==> src/rtl/multiplier_arbiter_if.sv <==
// Requester, response and multiplier-side signals of multiplier_arbiter.
interface multiplier_arbiter_if #(
  parameter int WIDTH1  = 4,
  parameter int WIDTH2  = 4,
  parameter int NUM_REQ = 2
);
  logic [NUM_REQ-1:0]             req_valid;
  logic [NUM_REQ-1:0]             req_ready;
  logic [NUM_REQ-1:0][WIDTH1-1:0] req_in1;
  logic [NUM_REQ-1:0][WIDTH2-1:0] req_in2;
  logic [NUM_REQ-1:0]             resp_valid;
  logic [NUM_REQ-1:0]             resp_ready;
  logic [WIDTH1+WIDTH2-1:0]       resp_out;
  logic                           mul_en;
  logic [WIDTH1-1:0]              mul_in1;
  logic [WIDTH2-1:0]              mul_in2;
  logic [WIDTH1+WIDTH2-1:0]       mul_out;

  modport master (
    input  req_valid, req_in1, req_in2,
    input  resp_ready, mul_out,
    output req_ready, resp_valid, resp_out,
    output mul_en, mul_in1, mul_in2
  );

  modport slave (
    output req_valid, req_in1, req_in2,
    output resp_ready, mul_out,
    input  req_ready, resp_valid, resp_out,
    input  mul_en, mul_in1, mul_in2
  );
endinterface

==> src/rtl/multiplier_arbiter.sv <==
// Round-robin sharing of one pipelined multiplier between NUM_REQ clients.
module multiplier_arbiter #(
  parameter int WIDTH1  = 4,
  parameter int WIDTH2  = 4,
  parameter int NUM_REQ = 2,
  parameter int LATENCY = 4
) (
  input  logic clk,
  input  logic rst,
  input  logic en,
  multiplier_arbiter_if.master bus
);
  localparam int IW = $clog2(NUM_REQ);

  logic [LATENCY-1:0]         tag_v;
  logic [LATENCY-1:0][IW-1:0] tag_id;
  logic [IW-1:0]              rr_ptr;
  logic [IW-1:0]              gnt;
  logic [IW-1:0]              sel;
  logic [IW-1:0]              tail_id;
  logic                       tail_v;
  logic                       any;
  logic                       stall;
  logic                       adv;
  logic                       fire;
  int                         idx;

  assign tail_v  = tag_v[LATENCY-1];
  assign tail_id = tag_id[LATENCY-1];
  assign stall   = tail_v && !bus.resp_ready[tail_id];
  assign adv     = en && !rst && !stall;
  assign fire    = adv && any;

  // Scan downward so the requester nearest rr_ptr wins.
  always_comb begin
    gnt = rr_ptr;
    any = 1'b0;
    idx = 0;
    sel = '0;
    for (int k = NUM_REQ - 1; k >= 0; k--) begin
      idx = int'(rr_ptr) + k;
      if (idx >= NUM_REQ) idx = idx - NUM_REQ;
      sel = IW'(idx);
      if (bus.req_valid[sel]) begin
        gnt = sel;
        any = 1'b1;
      end
    end
  end

  always_comb begin
    bus.req_ready  = '0;
    bus.resp_valid = '0;
    bus.req_ready[gnt] = adv;
    bus.resp_valid[tail_id] = tail_v && en && !rst;
  end

  // The multiplier keeps running through reset so its own pipe clears.
  assign bus.mul_en   = rst || adv;
  assign bus.mul_in1  = fire ? bus.req_in1[gnt] : '0;
  assign bus.mul_in2  = fire ? bus.req_in2[gnt] : '0;
  assign bus.resp_out = bus.mul_out;

  always_ff @(posedge clk) begin
    if (rst) begin
      tag_v  <= '0;
      tag_id <= '0;
      rr_ptr <= '0;
    end else if (adv) begin
      tag_v[0]  <= fire;
      tag_id[0] <= gnt;
      for (int s = 1; s < LATENCY; s++) begin
        tag_v[s]  <= tag_v[s-1];
        tag_id[s] <= tag_id[s-1];
      end
      if (fire) begin
        if (gnt == IW'(NUM_REQ - 1)) rr_ptr <= '0;
        else rr_ptr <= gnt + 1'b1;
      end
    end
  end
endmodule

==> src/flat_wrapper.sv <==
// flat-port wrapper written by rule: the top's interface ports become plain ports
module multiplier_arbiter_flat 
#(
  parameter int WIDTH1  = 4,
  parameter int WIDTH2  = 4,
  parameter int NUM_REQ = 2,
  parameter int LATENCY = 4
)
  (clk, rst, en, bus_req_valid, bus_req_in1, bus_req_in2, bus_resp_ready, bus_mul_out, bus_req_ready, bus_resp_valid, bus_resp_out, bus_mul_en, bus_mul_in1, bus_mul_in2);
  multiplier_arbiter_if #(.WIDTH1(WIDTH1), .WIDTH2(WIDTH2), .NUM_REQ(NUM_REQ)) bus_i ();
  input  logic clk;
  input  logic rst;
  input  logic en;
  input wire logic [$bits(bus_i.req_valid)-1:0] bus_req_valid;
  input wire logic [$bits(bus_i.req_in1)-1:0] bus_req_in1;
  input wire logic [$bits(bus_i.req_in2)-1:0] bus_req_in2;
  input wire logic [$bits(bus_i.resp_ready)-1:0] bus_resp_ready;
  input wire logic [$bits(bus_i.mul_out)-1:0] bus_mul_out;
  output wire logic [$bits(bus_i.req_ready)-1:0] bus_req_ready;
  output wire logic [$bits(bus_i.resp_valid)-1:0] bus_resp_valid;
  output wire logic [$bits(bus_i.resp_out)-1:0] bus_resp_out;
  output wire logic [$bits(bus_i.mul_en)-1:0] bus_mul_en;
  output wire logic [$bits(bus_i.mul_in1)-1:0] bus_mul_in1;
  output wire logic [$bits(bus_i.mul_in2)-1:0] bus_mul_in2;
  assign bus_i.req_valid = bus_req_valid;
  assign bus_i.req_in1 = bus_req_in1;
  assign bus_i.req_in2 = bus_req_in2;
  assign bus_i.resp_ready = bus_resp_ready;
  assign bus_i.mul_out = bus_mul_out;
  assign bus_req_ready = bus_i.req_ready;
  assign bus_resp_valid = bus_i.resp_valid;
  assign bus_resp_out = bus_i.resp_out;
  assign bus_mul_en = bus_i.mul_en;
  assign bus_mul_in1 = bus_i.mul_in1;
  assign bus_mul_in2 = bus_i.mul_in2;
  multiplier_arbiter #(.WIDTH1(WIDTH1), .WIDTH2(WIDTH2), .NUM_REQ(NUM_REQ), .LATENCY(LATENCY)) u_core (.clk(clk), .rst(rst), .en(en), .bus(bus_i));
endmodule
==> config.mk <==
export PLATFORM = asap7
export DESIGN_NAME = multiplier_arbiter_flat
export DESIGN_NICKNAME = d
export VERILOG_FILES = /design/src/rtl/multiplier_arbiter_if.sv /design/src/rtl/multiplier_arbiter.sv /design/src/flat_wrapper.sv
export SDC_FILE = /design/constraint.sdc
export NUM_CORES = 1
export LEC_CHECK = 0
export BUFFER_PORTS_ARGS = -buffer_cell BUFx2_ASAP7_75t_R
export CAP_MARGIN = 20
export CORE_UTILIZATION = 43
export CORNER = WC
export DETAILED_ROUTE_END_ITERATION = 10
export PLACE_DENSITY = 0.9
export SKIP_LAST_GASP = 1
export SYNTH_ARGS = -nofsm -noshare
export SYNTH_HDL_FRONTEND = slang
export SYNTH_SLANG_ARGS = --single-unit
==> constraint.sdc <==
# times in ps, capacitances in fF
create_clock -name clk -period 386 [get_ports clk]
set_input_delay 77.2 -clock clk [delete_from_list [all_inputs] [get_ports clk]]
set_output_delay 77.2 -clock clk [all_outputs]
set_load 3 [all_outputs]
==> metrics, run 1 <==
status=complete, but fails checks; failing checks=negative setup slack; Die ar.=47.31 µm²; CP Buf/Inv Count=1; r2r startpoint=u_core.tail_id; Worst setup SP type=register; setup tns final=-394.8 ps; clk buf depth=2; most frequent cells after synthesis=11 x AND2x2, 11 x INVx1, 10 x BUFx2; total power draw=0.00006286 W; hold_buf cts=0; Total Nets Final=153; Iter 0 DRT Violations=14; clock sink total=9; Worst VDD drop=2.121 mV; Static Leak=185.9 nW; DRT M2 WL=69 µm; Tcrit/Tclk final=113.1%; M4 WL=20 µm; max incr delay on CP=90 ps; CP max FO=5; worst setup path startpoint=u_core.tail_id; remaining antenna violation count after routing=0; worst slack, placed=-4.054 ps; DRT Wirelength=247 µm; RSZ-0062 raised after global routing=yes; Syn Nets=118; post-synthesis sequential area ratio=25.64%; Core Area=22.06 µm²; PortBufs=35; power density cells=4505 nW/µm²; max-capacitance violation count=0; Setup Skew=4.327 ps; WHS=41.76 ps; Synth cell types=19; worst path arrival time=359 ps; worst-margin pin slew=77.43 ps; synth warn=1; DIE HEIGHT=6.878 µm; FILL cells=116; final hold viol count=0; Avg Inst Size Synth=0.1176 µm²; clock transition at the registers of the reported paths=28 ps; Synth top area share=25.64%; Die Width=6.878 µm; CTS tree=done; Inserted Diodes=0; Yosys reg bits=9; row count=17; Max H-tree Level=1; worst hold path type=input pin to register; # setup viols final=12; Worst-Skew Late Latency=58 ps; global placer's final weighted congestion=0.4672; synthesized area=10.24 µm²; critical path required time=309 ps; Reg area=2.624 µm²; Setup WS post-layout=-50.51 ps; Crit. End Element=output port; count of pins over their slew limit=0; Synth Instances=87; Synth area leaders=DFFHQNx1 26%, AO22x1 10%, AND2x2 9.4%; GR Overflow Total=0; TritonCTS Buffers=3; share of cells above drive strength 1=62.81%; CP max stage cell=DFFHQNx1; Slew headroom=75.80%; Via density=5.819; critical path class=register to output port; Max Clk Rate=2291 MHz; hold wc startpoint=rst; Top Ports=52; Post-synth top flop=DFFHQNx1; Avg WL per Cell=1.594 µm; ys async rst share=0%; Max Used Layer=M5; drt drc=0; first-pass GRT wire length=401 µm; area leader, netlist=DFFHQNx1; area occupied by multi-input gates=5.788 µm²; area grow syn2layout=36.33%; largest net degree at the start of global routing=12; M3 routed WL=123 µm; Root Driver=BUFx2; GRT Total Usage=6.535%; Initial DRT Pass Iterations=2; Vias=902; post-DP HPWL=184.4 µm; Initial Utilization=46.40%; number of global-route vias before repair=904; Final Critical Period=436.5 ps; critical path's top delay family=compound AO/OA/AOI/OAI gates; CP cell instances=AND2x2 -> AO211x2 -> AND3x4 -> OA211x2 -> BUFx6f
## routing by layer
metal | global-route usage, % | vias up
M7 | 0 | -
M6 | 0 | 0
M4 | 2.916 | 54
M3 | 13.10 | 58
M2 | 10.71 | 429
M1 | - | 361
M5 | 5.429 | 0
## sequential cells by signal, indices dropped and copies added (netlist names)
signal and cells:
u_core.tag_id 3, u_core.rr_ptr 1, u_core.tag_v 4, u_core.tail_id 1
## what timing repair did
item | CTS | global route
gates resized for setup | 15 | 3
setup endpoints to repair | 11 | 20
setup buffers | 4 | 1
pin swaps | 4 | 1
cloned | 1 | 0
## through the flow
stage | instances | area, µm² | util, %
2_1_floorplan | 87 | 10.24 | -
3_3_place_gp | 145 | 12.54 | 56.84
3_5_place_dp | 145 | 12.54 | 56.84
4_1_cts | 154 | 13.78 | 62.46
5_1_grt | 155 | 13.95 | 63.25
6_report | 155 | 13.95 | 63.25
## path summary, 6_finish.rpt
path,cells after the start,slack (ps),endpoint
max,5,-51,bus_req_ready[0]
max reg2reg,7,15,u_core.tag_v[1]
min reg2reg,1,84,u_core.tag_v[2]
min,2,42,u_core.tag_v[3]
## kinds of logic (layout without fill, tap and decap cells)
| group | count (synthesis) | in the layout | synth area share, % |
|---|---|---|---|
| DFF | 9 | 9 | 25.64 |
| AOI/OAI and AO/OA | 32 | 32 | 37.18 |
| buffers and inverters | 27 | 60 | 20.37 |
| and+or+nand+nor | 19 | 20 | 16.81 |
## report_power, final
group,internal (W),leakage (nW),switching [W]
registers,0.0000240,25.1,0.000000982
clock network,0.00000814,3.77,0.00000752
logic,0.0000124,157,0.00000966
## cell type report
| class | count | share of cell area, % |
|---|---|---|
| timing repair buffer | 45 | 27.06 |
| tap | 34 | 7.106 |
| sequential | 9 | 18.81 |
| inverter | 11 | 3.448 |
| clock buffer | 4 | 2.090 |
| multi-input combinational | 52 | 41.48 |
## cell usage in the layout (no fill, tap or decap), drive strengths merged
master / n
AND3: 4
NAND2: 1
BUF: 49
AOI21: 2
AO21: 7
OAI21: 1
AO211: 1
OR4: 1
OA211: 6
OR2: 1
AO22: 8
INV: 11
DFFHQN: 9
AND2: 11
AOI211: 2
AND4: 2
OA21: 5
Note: power is estimated with default switching activity, not from simulation.
==> inputs of run 2 (changes only) <==
--- a/config.mk
+++ b/config.mk
@@ -7,10 +7,14 @@
 export LEC_CHECK = 0
 export BUFFER_PORTS_ARGS = -buffer_cell BUFx2_ASAP7_75t_R
 export CAP_MARGIN = 20
-export CORE_UTILIZATION = 43
+export CELL_PAD_IN_SITES_DETAIL_PLACEMENT = 0
+export CELL_PAD_IN_SITES_GLOBAL_PLACEMENT = 1
+export CORE_MARGIN = 1
+export CORE_UTILIZATION = 31
 export CORNER = WC
 export DETAILED_ROUTE_END_ITERATION = 10
-export PLACE_DENSITY = 0.9
+export PLACE_DENSITY = 0.91
+export REMOVE_ABC_BUFFERS = 1
 export SKIP_LAST_GASP = 1
 export SYNTH_ARGS = -nofsm -noshare
 export SYNTH_HDL_FRONTEND = slang
==> run 2 against run 1 <==
Against the previous run:
- the run still ends with negative setup slack unresolved
- hold slack worse by 0.65 ps
- register-to-register slack improved by 27 ps
- worst setup slack worse by 0.66 ps
- sequential share of layout area is 0.099 points higher
- non-clock buffer count down 1
- fmax shrank 0.15%
- global-route usage down 1.7 points
- combinational power decreased by 5%
- first-iteration DRC count rose by 7.1%
- clock power about the same
- largest cell class unchanged
- largest power group unchanged
- highest routed layer is now M6
==> metrics, run 2 (synthesis gave the netlist of run 1 again) <==
area grow syn2layout=35.62%; max FFs per register=4 (unchanged); power density cells=4462 nW/µm² (-0.97%); FILL cells=163 (+41%); Iter 0 DRT Violations=15 (+1); global placer's final weighted congestion=0.4568 (-2.2%); Initial DRT Pass Iterations=2 (unchanged); critical path class=register to output port; Clock power frac=25.5% (+0.6 points); Core Area=30.62 µm² (+39%); Worst-Skew Late Latency=58 ps (about the same); Reg power frac=40.3% (+0.6 points); Max H-tree Level=1 (unchanged); DIE HEIGHT=7.746 µm (+13%); Die ar.=60.00 µm² (+27%); Reg area=2.624 µm² (unchanged); Top Ports=52 (unchanged); worst-margin pin slew=80.77 ps (+3.345 ps); Inserted Diodes=0 (unchanged); Worst VDD drop=2.011 mV (-5.2%); Total Nets Final=152 (-0.65%); TritonCTS Buffers=3 (unchanged); max-capacitance violation count=0 (unchanged); share of cells above drive strength 1=61.67% (-1.1 points); post-DP HPWL=181.8 µm (-1.4%); Die Width=7.746 µm (+13%); most frequent cells in the layout=42 x BUFx2, 11 x INVx1, 11 x AND2x2; worst path arrival time=360 ps (about the same); status=complete, but fails checks; count of pins over their slew limit=0 (unchanged); final hold viol count=0 (unchanged); Setup Skew=3.961 ps (-0.3663 ps); total power draw=0.00006193 W (-1.5%); worst hold path type=input pin to register; worst slack, placed=-3.975 ps (+0.07913 ps); internal power=0.00004400 W (-1.2%); Tcrit/Tclk final=113.3% (+0.17 points); Net Sw Frac=28.67% (-0.22 points); CP max FO=5 (unchanged); critical path required time=309 ps (about the same); Reg with most FFs=u_core.tag_v; CTS tree=done; Root Driver=BUFx2; Slew headroom=74.76% (-1.0 points); # setup viols final=11 (-1); remaining antenna violation count after routing=0 (unchanged); top flop regs=u_core.tag_v x4, u_core.tag_id x3; GRT Total Usage=4.799% (-1.7 points); RSZ-0062 raised after global routing=yes; DRT Wirelength=233 µm (-5.7%); drt drc=0 (unchanged); Static Leak=179.7 nW (-3.3%); Max Clk Rate=2287 MHz (-0.15%); row count=20 (+3); hold_buf cts=0 (unchanged); Avg WL per Cell=1.456 µm (-8.6%); area occupied by multi-input gates=5.730 µm² (-1.0%); first-pass GRT wire length=365 µm (-9.0%); Vias=896 (-0.67%); Initial Utilization=33.43% (-13 points); commonest non-fill, non-tap cell in the layout=BUFx2; Via density=5.600 (-3.8%); number of global-route vias before repair=880 (-2.7%); clock sink total=9 (unchanged); clk buf depth=2 (unchanged); GR Overflow Total=0 (unchanged); largest net degree at the start of global routing=12 (unchanged); clock transition at the registers of the reported paths=28 ps (about the same); Final Critical Period=437.2 ps (+0.6626 ps); Setup WS post-layout=-51.17 ps (-0.6626 ps); Worst setup SP type=register; Crit. End Element=output port; PortBufs=35 (unchanged); Comb power frac=34.2% (-1.2 points); failing checks=negative setup slack; setup tns final=-377.5 ps (+17.33 ps); switching power total=0.00001775 W (-2.2%)
-- run 2: cell types whose count changed in the layout (fill, tap and decap cells not counted), sizes merged --
cell and delta:
BUF -1
-- run 2: final timing paths --
check,start,to,slack (ps),cells past startpoint
setup / recovery,u_core.tail_id,bus_req_ready[0],-51,5
hold / removal,rst,u_core.tag_v[2],41,2
setup reg to reg,u_core.tail_id,u_core.tag_v[0],43,5
hold reg to reg,u_core.tag_v[2],u_core.tag_v[2],85,1
-- run 2: power by group through the flow --
stage	clock [W]	sequential, W	combinational (W)
6_report	0.0000158	0.0000249	0.0000212
5_1_grt	0.0000169	0.0000250	0.0000222
4_1_cts	0.0000159	0.0000250	0.0000210
3_5_place_dp	0	0.0000257	0.0000194
3_3_place_gp	0	0.0000256	0.0000193
2_1_floorplan	0	0.0000257	0.0000120
-- run 2: worst max-delay path, cell delays in order (launching register included) --
cell,delay (ps)
DFFHQNx1,89
AND2x2,42
AO211x2,42
AND3x4,42
OA211x2,56
BUFx6f,30
-- run 2: what timing repair did --
action	in CTS	in global routing
gates resized for setup	11	1
setup buffers	1	1
cloned	1	0
pin swaps	4	1
setup endpoints to repair	11	11
-- run 2: cell type report --
class,count,share of cell area (%)
Sequential cell,9,18.91
Inverter,11,3.466
Multi-Input combinational cell,52,41.28
Clock buffer,4,2.101
Tap cell,40,8.403
Timing Repair Buffer,44,25.84
-- run 2: per-stage QoR --
stage / hold slack (ps) / utilization, % / cell area, µm² / cells
finish: 41.11 / 45.33 / 13.88 / 160
floorplan: 70.20 / - / 8.631 / 71
global placement: 83.95 / 42.00 / 12.86 / 153
detailed placement: 84.13 / 42.00 / 12.86 / 153
CTS: 41.24 / 45.05 / 13.79 / 159
global route: 42.56 / 45.33 / 13.88 / 160
-- run 2: metal layers --
layer / share of wire [%] / vias up / GRT usage (%) / wire length (µm)
M2: 28 / 432 / 7.692 / 65
M6: 1.3 / 0 / 1.082 / 3
M4: 9.9 / 41 / 3.364 / 23
M1: - / 359 / - / -
M5: 12 / 8 / 2.003 / 28
M7: 0 / - / 0 / 0
M3: 48 / 56 / 9.851 / 112
